`config.mk`:
```
export PLATFORM = ihp-sg13g2
export DESIGN_NAME = tl_phase_sequencer
export DESIGN_NICKNAME = d
export VERILOG_FILES = /design/src/rtl/tl_pkg.sv /design/src/rtl/tl_phase_timer.sv /design/src/rtl/tl_phase_sequencer.sv
export SDC_FILE = /design/constraint.sdc
export NUM_CORES = 1
export LEC_CHECK = 0
export BUFFER_PORTS_ARGS = -buffer_cell sg13g2_buf_4
export CORE_AREA = 22 22 85 88
export CTS_CLUSTER_SIZE = 6
export DETAILED_ROUTE_END_ITERATION = 6
export DIE_AREA = 0 0 107 110
export PLACE_DENSITY = 0.77
export RECOVER_POWER = 50
export REMOVE_ABC_BUFFERS = 1
export SYNTH_ARGS = -nofsm -noshare
export SYNTH_HDL_FRONTEND = slang
export SYNTH_HIERARCHICAL = 1
export SYNTH_SLANG_ARGS = --single-unit
export TNS_END_PERCENT = 1
```
`constraint.sdc`:
```
create_clock -name clk -period 1.4 [get_ports clk]
set_clock_uncertainty 0.05 [all_clocks]
set_input_delay 0.35 -clock clk [delete_from_list [all_inputs] [get_ports clk]]
set_output_delay 0.35 -clock clk [all_outputs]
set_load 0.005 [all_outputs]
```
`src/rtl/tl_pkg.sv`:
```
// tl_pkg: state encodings, lamp codes and phase lookup for the traffic phase sequencer
package tl_pkg;
  localparam logic [3:0] S_AG  = 4'd0, S_AY  = 4'd1, S_ALG = 4'd2, S_ALY = 4'd3;
  localparam logic [3:0] S_BG  = 4'd4, S_BY  = 4'd5, S_BLG = 4'd6, S_BLY = 4'd7;
  localparam logic [3:0] S_PED = 4'd8;
  localparam logic [1:0] GREEN = 2'b00, YELLOW = 2'b01, RED = 2'b10;
  // phase index 0..3 = A, AL, B, BL greens; 4 = pedestrian walk
  function automatic logic [3:0] green_of(input logic [2:0] i);
    return i == 3'd4 ? S_PED : {1'b0, i[1:0], 1'b0};
  endfunction
endpackage

```
`src/rtl/tl_phase_timer.sv`:
```
// tl_phase_timer: per-state cycle counter, cleared on state change, saturating at all-ones
module tl_phase_timer #(
  parameter int TW = 8
) (
  input  logic          clk,
  input  logic          reset_n,
  input  logic          clr_i,
  output logic [TW-1:0] cnt_o
);
  logic [TW-1:0] cnt_q, cnt_d;
  assign cnt_d = clr_i ? '0 : cnt_q + TW'(!(&cnt_q));
  always_ff @(posedge clk or negedge reset_n)
    if (!reset_n) cnt_q <= '0;
    else cnt_q <= cnt_d;
  assign cnt_o = cnt_q;
endmodule

```
`src/rtl/tl_phase_sequencer.sv`:
```
// tl_phase_sequencer: four-phase traffic sequencer with min/max green, fixed yellow,
// an all-red pedestrian walk phase and demand-driven phase skipping
module tl_phase_sequencer
  import tl_pkg::*;
#(
  parameter int TW        = 8,
  parameter int MIN_GREEN = 4,
  parameter int MAX_GREEN = 10,
  parameter int YELLOW_T  = 2,
  parameter int WALK_T    = 3
) (
  input  logic       clk,
  input  logic       reset_n,
  input  logic       Ta,
  input  logic       Tal,
  input  logic       Tb,
  input  logic       Tbl,
  input  logic       ped_req,
  output logic [1:0] La,
  output logic [1:0] Lal,
  output logic [1:0] Lb,
  output logic [1:0] Lbl,
  output logic       ped_walk,
  output logic [3:0] state
);
  localparam logic [TW-1:0] MIN_C  = TW'(MIN_GREEN - 1);
  localparam logic [TW-1:0] MAX_C  = TW'(MAX_GREEN - 1);
  localparam logic [TW-1:0] YEL_C  = TW'(YELLOW_T - 1);
  localparam logic [TW-1:0] WALK_C = TW'(WALK_T - 1);
  logic [3:0]      state_q, state_d;
  logic            ped_pend_q, ped_pend_d;
  logic [TW-1:0]   tmr;
  logic [4:0]      dem;
  logic [1:0]      ph;
  logic            go;
  logic [3:0][1:0] lamp;
  assign dem = {ped_pend_q, Tbl, Tb, Tal, Ta};
  assign ph  = state_q[2:1];
  // scan downward so the phase closest after p is the last (winning) assignment
  function automatic logic [3:0] next_green(input logic [2:0] p, input logic [4:0] d);
    logic [3:0] i;
    next_green = p < 3'd2 ? S_BG : S_AG;
    for (int k = 4; k >= 1; k--) begin
      i = {1'b0, p} + 4'(k);
      i = i >= 4'd5 ? i - 4'd5 : i;
      if (d[i[2:0]]) next_green = green_of(i[2:0]);
    end
  endfunction
  always_comb begin
    go = tmr >= MIN_C && |(dem & ~(5'd1 << ph)) && (!dem[{1'b0, ph}] || tmr >= MAX_C);
    state_d = state_q > S_PED  ? S_AG
            : state_q == S_PED ? (tmr == WALK_C ? next_green(3'd4, dem) : S_PED)
            : state_q[0]       ? (tmr == YEL_C ? next_green({1'b0, ph}, dem) : state_q)
            : go               ? state_q | 4'd1 : state_q;
    ped_pend_d = state_d == S_PED && state_q != S_PED ? 1'b0
               : ped_pend_q | (ped_req && state_q != S_PED);
  end
  always_ff @(posedge clk or negedge reset_n)
    if (!reset_n) begin
      state_q    <= S_AG;
      ped_pend_q <= 1'b0;
    end else begin
      state_q    <= state_d;
      ped_pend_q <= ped_pend_d;
    end
  tl_phase_timer #(.TW(TW)) u_timer (
    .clk    (clk),
    .reset_n(reset_n),
    .clr_i  (state_d != state_q),
    .cnt_o  (tmr)
  );
  always_comb begin
    lamp = {4{RED}};
    if (state_q < S_PED) lamp[ph] = state_q[0] ? YELLOW : GREEN;
  end
  assign {Lbl, Lb, Lal, La} = lamp;
  assign ped_walk = state_q == S_PED;
  assign state    = state_q;
endmodule

```
-- Yosys cells after proc, flatten, opt, wreduce, memory -nomap -nowiden
Cells that the tools add are included.
- add/subtract/negate cells: 9
- $lt $le $gt $ge: 16
- equality and inequality tests: 10
- shift-type cells: 1
- multiplexer cells: 39
- bitwise operators: 6
- reductions and logical operators: 10
- operators by type and width (operator ; count):
    4-bit two-way mux ; 14
    3-bit two-way mux ; 8
    3-bit by 4-bit < comparator with 1-bit output (second input constant) ; 4
    8-bit two-way mux ; 2
    1-bit binary-select mux with 3-bit select ; 4
    3-bit equality test (second input constant) ; 4
    3-bit subtractor (second input constant) ; 4
    3-bit >= comparator (second input constant) ; 3
    8-bit by 1-bit adder with 8-bit output ; 1
    4-bit equality test (second input constant) ; 2
    8-bit by 1-bit equality test with 1-bit output (second input constant) ; 1
    8-bit by 2-bit equality test with 1-bit output (second input constant) ; 1
    8-bit by 2-bit >= comparator with 1-bit output (second input constant) ; 1
    8-bit by 4-bit >= comparator with 1-bit output (second input constant) ; 1
    1-bit two-way mux ; 8
    8-bit AND reduction ; 1
    2-bit by 2-bit adder with 3-bit output (second input constant) ; 2
    5-bit bitwise AND ; 1
    1-bit logical AND ; 5
    5-bit NOT ; 1
    5-bit OR reduction ; 1
    1-bit by 2-bit << shifter with 5-bit output (first input constant) ; 1
    2-bit by 3-bit adder with 4-bit output (second input constant) ; 1
    4-bit bitwise AND ; 1
    18 further kinds ; 19
- register bits: 13
- input bits: 7
- output and inout port bits: 13
- word-level logic and storage cells: 94

-- Depth between registers and ports, before layout
Gate-level depths: netlist of the first run.
- depth in word-level cells: 16
- depth in mapped cells: 10
- mapped depth without buffers: 9

-- By module
Netlist of the first run, hierarchy kept.
- modules (own cells, without submodules) (module ; instances ; cells an instance ; area each (µm²) ; sequential area each (µm²)):
    tl_phase_sequencer ; 1 ; 94 ; 1128.5 ; 244.9
    tl_phase_timer ; 1 ; 41 ; 718.5 ; 391.9

-- Least setup slack after synthesis of the first run
Ideal clock, no wire load.
- path kind: input -> register
- start: input port Tbl
- end: register u_timer.cnt_q[1] (netlist: u_timer/cnt_o[1])
- library setup time: 0.123 ns
- arrival: 1.268 ns
- required time: 1.227 ns
- slack: -0.041 ns
- stages on the path: 9
- path buffers: 1
- cells stage by stage: buf_1 > or2_1 > a21o_1 > a221oi_1 > or3_1 > o21ai_1 > inv_1 > o21ai_1 > a21oi_1
- cells in the longest elaborated chain, start to end: 12
- elaborated cells on any way between the ends: 32
- classes of those cells: 1 x eq/ne; 25 x mux; 1 x bitwise; 5 x reduce/logical
- RTL lines (item ; RTL line ; RTL):
    start, declared ; tl_phase_sequencer.sv:17 ; input logic Tbl,
    1-bit binary-select mux with 3-bit select ; tl_phase_sequencer.sv:46 ; if (d[i[2:0]]) next_green = green_of(i[2:0]);
    1-bit two-way mux (not written as such) ; tl_phase_sequencer.sv:46 ;
    4-bit two-way mux (4 in a row) ; tl_phase_sequencer.sv:46 ;
    4-bit two-way mux (2 in a row) ; tl_phase_sequencer.sv:53 ; : state_q[0] ? (tmr == YEL_C ? next_green({1'b0, ph}, dem) : state_q)
    4-bit two-way mux (*) ; tl_phase_sequencer.sv:52 ; : state_q == S_PED ? (tmr == WALK_C ? next_green(3'd4, dem) : S_PED)
    4-bit two-way mux (*) ; tl_phase_sequencer.sv:51 ; state_d = state_q > S_PED ? S_AG
    4-bit inequality test (*) ; tl_phase_sequencer.sv:69 ; .clr_i (state_d != state_q),
    8-bit two-way mux (*) ; tl_phase_timer.sv:11 ; assign cnt_d = clr_i ? '0 : cnt_q + TW'(!(&cnt_q));
    named net u_timer.cnt_d[1] ; tl_phase_timer.sv:10 ; logic [TW-1:0] cnt_q, cnt_d;
    end signal, assigned ; tl_phase_timer.sv:14 ; else cnt_q <= cnt_d;
    end, declared ; tl_phase_timer.sv:10 ;
Mark *: on every way through the listed nets, which the timed path passes. The rest lies on a longest branch. The select of a mux whose other input is x is not followed.

-- Worst setup path in the final report of the first run
- start: register state_q[1] (netlist: state[1])
- end: output port Lbl[0]
- cells in the longest elaborated chain, start to end: 6
- elaborated cells on any way between the ends: 8
- classes of those cells: 3 x order compare; 3 x mux; 1 x bitwise; 1 x reduce/logical
- RTL lines (item ; RTL line ; RTL):
    start, declared ; tl_phase_sequencer.sv:30 ; logic [3:0] state_q, state_d;
    start signal, assigned ; tl_phase_sequencer.sv:63 ; state_q <= state_d;
    2-bit by 3-bit < comparator with 1-bit output (not written as such) / 2-bit by 1-bit >= comparator with 1-bit output (equally long branches) ; tl_phase_sequencer.sv:74 ; if (state_q < S_PED) lamp[ph] = state_q[0] ? YELLOW : GREEN;
    1-bit logical AND (not written as such) ; tl_phase_sequencer.sv:74 ;
    2-bit two-way mux ; tl_phase_sequencer.sv:74 ;
    2-bit demux with 2-bit select ; tl_phase_sequencer.sv:74 ;
    4-bit bitwise AND (no source line) ; - ;
    8-bit two-way mux (*) ; tl_phase_sequencer.sv:74 ;
    end, declared ; tl_phase_sequencer.sv:22 ; output logic [1:0] Lbl,
Every way passes the cells marked *; elsewhere a longest branch is shown, timed or not.

==> out/metrics.yaml, run 1 <==
timing:
  timing_worst_slew_pin_value_ps: 204
  finalCritPeriodShare_pct: 93.8
  timing_max_transition_violations_final: 0
  finalSetupTns_ps: 0
  fanout_violations: 0
  finalSetupViolations: 0
  fmaxAchievable_mhz: 762
  layout_min_cycle_time_ps: 1310
  hold_viol: 0
  rsz0062_at_grt: "yes"
  slew-limit-headroom_pct: 91.9
worst_setup_path:
  crit_path_start_kind: "flop"
  critPathRequiredTime_ps: 1000
  critPathArrivalTime_ps: 910
  critical_path_class: "flop to output port"
  crit_fanout: 6
  timing.reg2reg.setup_slack_ps: 110
  r2r.worst_path.cells: 7
  r2r_end: "u_timer/cnt_o[6]"
  regToRegStartpoint: "state[1]"
  end_kind: "output port"
routing:
  post-route-drc-count: 0
  metal4WireLength_um: 262
  routed_wire_length_um: 3880
  first_pass_iters: 4
  detailroute.via_count: 1102
  metal3_length_um: 1480
  drt_iter0_drc: 58
  wl_metal2_um: 2140
  post_detailed_route_wirelength_per_cell_um: 22.5
  vias_per_cell: 6.37
  ant_nets: 0
layout:
  post-route-util_pct: 55.1
  syn_to_final_growth_pct: 20.4
  instances_no_fill: 173
  fillers: 244
  post_route_cells_drive_above_1_share_pct: 16.8
  design.final.nets: 181
  n_antenna_cell: 0
min_path:
  hold_path_depth: 3
  min_path_type: "input port to flop"
  hold_path.startpoint: "ped_req"
  holdPathEnd: "ped_pend_q"
global_routing:
  grt.metal2_usage_pct: 13.3
  grtUsagemetal3_pct: 6.72
  antenna_violations_before_repair: 0
  grt_most_used_layer: "Metal2"
  grt_max_degree: 9
  grt_pass1_vias: 1073
  overflow: 0
  globalRouteTotalUtil_pct: 4.90
  grt_use_metal4_pct: 0.368
  grt_pass1_wl_um: 6540
synthesis:
  synthesis.instances: 135
  synth.top_cells.by_area: "dfrbpq_1 34%, a21oi_1 5.9%, nand3_1 5.4%"
  synth_top_cell_by_area: "dfrbpq_1"
  post_synth_num_cell_types: 29
  dominantRegCellSynth: "dfrbpq_1"
  synth-seq-cells: 13
  post_synthesis_average_cell_area_um2: 13.7
  synth_sequential_area_ratio_pct: 34.5
  synth_commonest_cells: "13 x dfrbpq_1, 12 x a21oi_1, 12 x inv_1, 12 x nand2_1, 12 x nor2_1"
  cell_area_after_synthesis_mm2: 0.00185
  ys_warn_count: 4
  synth.top_cell.area_share_pct: 34.5
  yosys.cell_count.top_type: "dfrbpq_1"
place:
  detailedPlacementHpwl_um: 3150
  gpl.final_weighted_congestion: 0.458
  port_buffers: 19
  dp_cells: 167
pwr:
  cellPowerDensity_mw_per_mm2: 868
  clock_power_share_pct: 6.1
  sequentialPowerShare_pct: 41.4
  power.leakage_nw: 122
  intPower_mw: 1.25
  power.switching_fraction_pct: 35.5
  power_frac_comb_pct: 52.5
  irDropWorstVdd_v: 0.00698
  netSwitchingPower_mw: 0.685
floorplanning:
  num_rows: 17
  initial_utilization_pct: 45.7
  floorplan.tapcells: 0
  die-area_mm2: 0.0118
  placeableCoreArea_mm2: 0.00404
  io-pin-count: 20
  die_height_um: 110
  horizontal_die_dimension_um: 107
clocking:
  clkLatencyLatePin_ps: 180
  tritoncts_clock_tree: "built"
  ctsLongestPathBuffers: 2
  clock_tree.htree_level_count: 1
  cts.root.buffer_cell: "buf_2"
  tritoncts.num_buffers: 3
  clock_transition_time_at_the_flip_flop_clock_pins_of_the_worst_setup_and_hold_paths_ps: 60
  postCtsHoldBufs: 0
  numClockSinks: 13
flow_run:
  drv_cap: 0
outcome:
  run_status: "completed"
-- routing by layer --
layer	up-vias	share of wire [%]
Metal2	488	55
Metal5	-	0
Metal4	0	6.7
Metal3	49	38
Metal1	565	-
-- state kept, by name, indices dropped and copies added (netlist names) --
signal / cells
ped_pend_q: 1
state: 4
u_timer/cnt_o: 8
-- final cells by class --
class                      count  area (um2)  share of cell area, %
multi-input combinational    104        1060                   47.6
sequential                    13         640                   28.8
timing repair buffer          40         425                   19.1
inverter                      12        67.1                   3.02
clock buffer                   3        27.2                   1.22
clock inverter                 1        5.44                  0.245
-- kinds of logic after synthesis --
group / after synthesis / share of synthesized area [%]
multiplexers: 3 / 4.03
AO/OA/AOI/OAI: 26 / 14.6
AND/OR/NAND/NOR: 75 / 38.7
flip-flops: 13 / 34.5
buffers and inverters: 18 / 8.15
-- worst max path at each step --
stage / from / end / slack, ps
after global placement: Tbl / u_timer/cnt_o[2] / -8
after global routing: state[1] / u_timer/cnt_o[3] / -7
after floorplan: state[1] / u_timer/cnt_o[1] / -60
after CTS: state[1] / u_timer/cnt_o[3] / 20
final: state[1] / Lbl[0] / 90
after detailed placement: Tbl / u_timer/cnt_o[3] / -7
-- placed cells by master, fill, tap and decap left out, types with 2 or more instances in the layout --
cell type	netlist	final
a21oi_1	12	12
a221oi_1	5	5
a22oi_1	2	2
and2_1	2	2
and4_1	5	5
buf_1	2	20
buf_2	1	5
buf_4	1	18
dfrbpq_1	13	11
dfrbpq_2	0	2
inv_1	12	12
mux2_1	2	2
nand2_1	12	12
nand2b_1	9	9
nand3_1	11	11
nand3b_1	2	2
nand4_1	2	2
nor2_1	12	12
nor2b_1	5	5
nor3_1	7	7
nor4_2	2	2
o21ai_1	6	6
or3_1	2	2
-- worst max-delay path, cell delays in order (launching register included) --
cell and delay (ps):
dfrbpq_2 240, buf_1 90, buf_1 110, nand2_1 110
nor2_1 90, buf_4 110
-- per-stage QoR --
stage               area (um2)  setup slack (ps)  hold slack [ps]  total power, mW
floorplan                 1760             -59.6              262             1.33
global placement          2180             -8.02              291             1.77
detailed placement        2180             -6.81              294             1.80
CTS                       2210              24.6              307             1.92
global route              2220             -6.81              307             2.09
finish                    2220              87.2              311             1.93
-- power by group through the flow --
| stage | combinational [mW] | sequential (mW) | clock [mW] |
|---|---|---|---|
| 5_1_grt | 1.14 | 0.811 | 0.134 |
| 3_5_place_dp | 0.995 | 0.807 | 0 |
| 3_3_place_gp | 0.966 | 0.803 | 0 |
| 2_1_floorplan | 0.511 | 0.817 | 0 |
| 6_report | 1.01 | 0.799 | 0.118 |
| 4_1_cts | 1.00 | 0.797 | 0.122 |
-- timing repair --
action	4_1_cts	5_1_grt
setup buffers	0	2
endpoints found under the setup margin	0	14
resized for setup	0	4
Note: power is estimated with default switching activity, not from simulation.
==> run 2: changes to the inputs <==
--- a/config.mk
+++ b/config.mk
@@ -10,11 +10,10 @@
 export CTS_CLUSTER_SIZE = 6
 export DETAILED_ROUTE_END_ITERATION = 6
 export DIE_AREA = 0 0 107 110
-export PLACE_DENSITY = 0.77
+export PLACE_DENSITY = 0.76
 export RECOVER_POWER = 50
 export REMOVE_ABC_BUFFERS = 1
 export SYNTH_ARGS = -nofsm -noshare
 export SYNTH_HDL_FRONTEND = slang
-export SYNTH_HIERARCHICAL = 1
 export SYNTH_SLANG_ARGS = --single-unit
 export TNS_END_PERCENT = 1
==> run 2 against run 1 <==
Against the previous run:
- via count shrank 6.4%
- final cell count shrank 9.8%
- clock power is essentially flat
- die area is the same
- combinational power shrank 15%
- critical endpoint is now state[2]
- largest cell class unchanged
- power shrank 8.8%
- critical path type is now flop to flop
- sequential power shrank 2%
==> out/metrics.yaml, run 2 <==
timing:
  finalSetupViolations: 0
  fmaxAchievable_mhz: 761
  finalCritPeriodShare_pct: 93.9
  fanout_violations: 0
  rsz0062_at_grt: "yes"
  hold_viol: 0
  timing_max_transition_violations_final: 0
  slew-limit-headroom_pct: 89.0
  layout_min_cycle_time_ps: 1310
  timing_worst_slew_pin_value_ps: 276
global_routing:
  globalRouteTotalUtil_pct: 4.53
  grt_max_degree: 9
  grt_pass1_vias: 980
  antenna_violations_before_repair: 0
  grt_pass1_wl_um: 6020
  overflow: 0
floorplanning:
  io-pin-count: 20
  die-area_mm2: 0.0118
  initial_utilization_pct: 45.2
  die_height_um: 110
  placeableCoreArea_mm2: 0.00404
  num_rows: 17
  horizontal_die_dimension_um: 107
  floorplan.tapcells: 0
pwr:
  power.leakage_nw: 127
  overall_power_mw: 1.76
  irDropWorstVdd_v: 0.00613
  cellPowerDensity_mw_per_mm2: 808
worst_setup_path:
  critical_path_class: "flop to flop"
  critPathRequiredTime_ps: 1400
  regToRegStartpoint: "u_timer.cnt_o[6]"
  crit_path_start_kind: "flop"
  worst_path_dominant_cell_family: "simple AND/OR/NAND/NOR gates"
  crit_fanout: 6
  worstPathBufferInverterCount: 0
  max_stage_delay_ps: 320
  critPathArrivalTime_ps: 1310
  end_kind: "flop"
  timing.reg2reg.setup_slack_ps: 90
  crit_slowest_cell: "or4_2"
  r2r.worst_path.cells: 5
  path_cells: "or4_2 -> nor4_2 -> nand2_1 -> a221oi_1 -> a22oi_1"
  r2r_end: "state[2]"
routing:
  detailroute.via_count: 1031
  first_pass_iters: 4
  drt_iter0_drc: 85
  ant_nets: 0
  routed_wire_length_um: 3710
  post-route-drc-count: 0
  vias_per_cell: 6.61
  post_detailed_route_wirelength_per_cell_um: 23.8
clocking:
  clock_tree.htree_level_count: 1
  tritoncts.num_buffers: 3
  numClockSinks: 13
  clkLatencyLatePin_ps: 170
  ctsLongestPathBuffers: 2
  cts.root.buffer_cell: "buf_2"
  tritoncts_clock_tree: "built"
  clock_transition_time_at_the_flip_flop_clock_pins_of_the_worst_setup_and_hold_paths_ps: 70
layout:
  n_antenna_cell: 0
  instances_no_fill: 156
  syn_to_final_growth_pct: 19.3
  most_frequent_standard_cell_in_the_layout_excluding_fill_and_tap_cells: "buf_4"
  design.final.nets: 164
  multiInputGateArea_mm2: 0.00111
  layout.cells.most_common_list: "16 x buf_4, 12 x o21ai_1, 11 x nor2_1, 11 x nor3_1, 11 x dfrbpq_1"
  fillers: 240
  ff_latch_area_um2: 640
  largest_register_ffs: 8
  post_route_cells_drive_above_1_share_pct: 19.9
synthesis:
  synth.top_cells.by_area: "dfrbpq_1 35%, o21ai_1 6.0%, nor3_1 5.5%"
  cell_area_after_synthesis_mm2: 0.00183
  post_synth_num_cell_types: 33
  yosys.cell_count.top_type: "dfrbpq_1"
  post_synthesis_average_cell_area_um2: 14.3
  dominantRegCellSynth: "dfrbpq_1"
  synth_commonest_cells: "13 x dfrbpq_1, 12 x o21ai_1, 11 x nor2_1, 11 x nor3_1"
  ys_warn_count: 1
  synth-seq-cells: 13
  synth.top_cell.area_share_pct: 34.9
  synth_sequential_area_ratio_pct: 34.9
  synth_top_cell_by_area: "dfrbpq_1"
  synthesis.instances: 128
place:
  detailedPlacementHpwl_um: 3030
  dp_cells: 151
  port_buffers: 19
  gpl.final_weighted_congestion: 0.536
min_path:
  holdPathEnd: "u_timer.cnt_o[7]"
  min_path_type: "flop to flop"
  hold_path.startpoint: "u_timer.cnt_o[7]"
  hold_path_depth: 2
outcome:
  run_status: "completed"
flow_run:
  drv_cap: 0
-- run 2: layer usage --
metal	up-vias	routed length (um)	track usage (%)	part of all wire, %
Metal5	-	5	0	0.13
Metal4	2	182	0	4.9
Metal3	40	1580	6.62	43
Metal2	461	1940	12.1	52
Metal1	528	-	-	-
-- run 2: what timing repair did --
action,CTS,global route
hold endpoints to repair,0,0
setup buffers,0,1
resized for setup,3,1
pin swaps,0,2
gates cloned,0,0
hold buffers,0,0
setup endpoints to repair,4,10
-- run 2: where the power goes --
part | switching [mW] | internal [mW]
combinational | 0.389 | 0.467
sequential | 0.127 | 0.660
clock | 0.0703 | 0.0451
-- run 2: how the worst max path moves through the flow --
| stage | end | cells after the start | startpoint |
|---|---|---|---|
| floorplan | u_timer.cnt_o[1] | 5 | state[1] |
| global placement | u_timer.cnt_o[3] | 6 | Tbl |
| detailed placement | u_timer.cnt_o[7] | 6 | Tbl |
| CTS | Lal[0] | 4 | state[1] |
| global route | state[2] | 5 | u_timer.cnt_o[6] |
| finish | state[2] | 5 | u_timer.cnt_o[6] |
-- run 2: through the flow --
step	cell area (um2)	hold WS (ps)	utilization, %	TNS [ps]	setup slack, ps
floorplan	1780	240	-	0	194
global placement	2120	262	52.5	0	50.4
detailed placement	2120	287	52.5	-41.7	-19.6
CTS	2160	308	53.5	0	34.0
global route	2180	337	53.9	-26.8	-26.8
finish	2180	303	53.9	0	85.3
-- run 2: logic make-up after synthesis --
logic type                after synthesis  synth area share, %
DFF                                    13                 34.9
buffers and inverters                  12                 4.67
AOI/OAI and AO/OA                      24                 13.7
xor gates and xnor gates                3                 2.38
muxes                                   5                 6.16
and+or+nand+nor                        71                 38.2
-- run 2: final cells by class --
type | count | share of cell area, %
flip-flops and latches | 13 | 29.4
repair buffers | 29 | 16.5
clock buffers | 3 | 1.25
inverters | 7 | 1.75
clock inverters | 1 | 0.250
multi-input cells | 103 | 50.9
-- run 2: worst register-to-register path, stage delays in order (launching register included) --
cell and delay (ps):
dfrbpq_1 230, or4_2 320, nor4_2 240, nand2_1 100, a221oi_1 170, a22oi_1 90
==> run 3: changes to the inputs <==
--- a/config.mk
+++ b/config.mk
@@ -10,7 +10,7 @@
 export CTS_CLUSTER_SIZE = 6
 export DETAILED_ROUTE_END_ITERATION = 6
 export DIE_AREA = 0 0 107 110
-export PLACE_DENSITY = 0.76
+export PLACE_DENSITY = 0.71
 export RECOVER_POWER = 50
 export REMOVE_ABC_BUFFERS = 1
 export SYNTH_ARGS = -nofsm -noshare
==> run 3 against run 2 <==
Against the previous run:
- first-iteration DRC count unchanged
- non-clock buffer count is 1 higher
- clock power hardly changed
- sequential power grew 0.6%
- combinational power fell by 2%
- register-to-register slack hardly changed
- global-route usage rose by 0.063 points
- largest cell class unchanged
- critical endpoint is now Lal[0]
- power decreased by 0.36%
- maximum frequency decreased by 0.41%
- worst setup slack got worse by 5.5 ps
- via count shrank 2.9%
- sequential cell count did not move
==> out/metrics.yaml, run 3 (synthesis results as in run 2) <==
outcome:
  run_status: "completed"
clocking:
  tritoncts.num_buffers: 3
  postCtsHoldBufs: 0
  cts.repair_timing.setup_buffer_count: 0
  clkLatencyLatePin_ps: 170
  tritoncts_clock_tree: "built"
  clock_tree.htree_level_count: 1
  clock_transition_time_at_the_flip_flop_clock_pins_of_the_worst_setup_and_hold_paths_ps: 70
  ctsLongestPathBuffers: 2
  numClockSinks: 13
  cts.root.buffer_cell: "buf_2"
floorplanning:
  num_rows: 17
  io-pin-count: 20
  horizontal_die_dimension_um: 107
  placeableCoreArea_mm2: 0.00404
  die-area_mm2: 0.0118
  initial_utilization_pct: 45.2
  floorplan.tapcells: 0
  die_height_um: 110
worst_setup_path:
  critical_path_class: "flop to output port"
  r2r_end: "u_timer.cnt_o[4]"
  critPathArrivalTime_ps: 920
  crit_slowest_cell: "dfrbpq_2"
  timing.reg2reg.setup_slack_ps: 100
  crit_fanout: 8
  path_cells: "buf_2 -> nor2b_2 -> nor2b_1 -> buf_4"
  max_stage_delay_ps: 260
  r2r.worst_path.cells: 6
  crit_path_start_kind: "flop"
  regToRegStartpoint: "u_timer.cnt_o[5]"
  end_kind: "output port"
  critPathRequiredTime_ps: 1000
global_routing:
  grt_max_degree: 9
  grt_pass1_vias: 1029
  antenna_violations_before_repair: 0
  grt_pass1_wl_um: 6060
  globalRouteTotalUtil_pct: 4.59
  overflow: 0
place:
  detailedPlacementHpwl_um: 2950
  port_buffers: 19
  dp_slack_ps: 48.8
  dp_cells: 153
  gpl.final_weighted_congestion: 0.495
  detailed_place.area_mm2: 0.00214
pwr:
  irDropWorstVdd_v: 0.0107
  cellPowerDensity_mw_per_mm2: 805
  power.leakage_nw: 127
  overall_power_mw: 1.75
routing:
  drt_iter0_drc: 85
  metal4WireLength_um: 103
  post-route-drc-count: 0
  metal3_length_um: 1430
  wl_metal2_um: 2150
  detailroute.via_count: 1001
  first_pass_iters: 4
  routed_wire_length_um: 3680
  post_detailed_route_wirelength_per_cell_um: 23.5
  vias_per_cell: 6.38
  ant_nets: 0
layout:
  most_frequent_standard_cell_in_the_layout_excluding_fill_and_tap_cells: "buf_4"
  largest_register_ffs: 8
  multiInputGateArea_mm2: 0.00112
  post_route_cells_drive_above_1_share_pct: 20.4
  ff_latch_area_um2: 640
  layout.cells.most_common_list: "16 x buf_4, 12 x o21ai_1, 11 x nor3_1, 11 x buf_1, 11 x dfrbpq_1"
  syn_to_final_growth_pct: 19.3
  design.final.nets: 165
  final_design_area_no_fill_mm2: 0.00218
  n_antenna_cell: 0
  instances_no_fill: 157
  fillers: 235
flow_run:
  drv_cap: 0
timing:
  final_critical_path_setup_slack_ps: 79.8
  slew-limit-headroom_pct: 88.0
  fanout_violations: 0
  rsz0062_at_grt: "no"
  finalSetupTns_ps: 0
  finalSetupViolations: 0
  timing_worst_slew_pin_value_ps: 302
  hold_viol: 0
  layout_min_cycle_time_ps: 1320
  timing_max_transition_violations_final: 0
  fmaxAchievable_mhz: 757
  finalCritPeriodShare_pct: 94.3
min_path:
  holdPathEnd: "u_timer.cnt_o[7]"
  hold_path_depth: 2
  hold_path.startpoint: "u_timer.cnt_o[7]"
  min_path_type: "flop to flop"
run 3: cell count changes in the layout (fill, tap and decap cells not counted), sizes merged:
cell	before	now
dlygate4sd1	1	0
dlygate4sd2	1	2
buf	30	31
run 3: final cells by class:
cell class	count	area share [%]
sequential	13	29.4
clock buffer	3	1.25
multi-input combinational	103	51.3
timing repair buffer	30	16.1
clock inverter	1	0.250
inverter	7	1.75
run 3: how the worst max path moves through the flow:
stage	from	endpoint	slack, ps	cells past startpoint
global placement	Tbl	u_timer.cnt_o[1]	50	6
floorplan	state[1]	u_timer.cnt_o[1]	190	5
finish	state[1]	Lal[0]	80	4
CTS	state[1]	Lal[0]	30	4
detailed placement	Tbl	u_timer.cnt_o[1]	50	6
global route	state[1]	Lal[0]	1	4
run 3: what timing repair did:
| action | CTS | global route |
|---|---|---|
| endpoints found under the setup margin | 1 | 6 |
| gates resized for setup | 1 | 5 |
| endpoints found under the hold margin | 0 | 0 |
run 3: routing by layer:
metal   track usage (%)  vias up  share of wire (%)
Metal4            0.163        0                2.8
Metal1                -      526                  -
Metal2             12.5      457                 58
Metal3             6.43       18                 39
Metal5                0        -                  0
run 3: through the flow:
stage	hold WS [ps]	util, %
2_1_floorplan	240	-
3_3_place_gp	275	52.9
3_5_place_dp	274	52.9
4_1_cts	295	53.7
5_1_grt	321	53.9
6_report	294	53.9
run 3: critical path, delay by kind of cell, from the launching register on:
family / cells / cell delay, ps
buffers and inverters: 2 / 230
AND/OR/NAND/NOR: 2 / 260
flip-flops: 1 / 260
run 3: power breakdown:
group | switching [mW] | internal, mW
Sequential | 0.132 | 0.660
Combinational | 0.386 | 0.457
Clock | 0.0727 | 0.0452
Total | 0.591 | 1.16
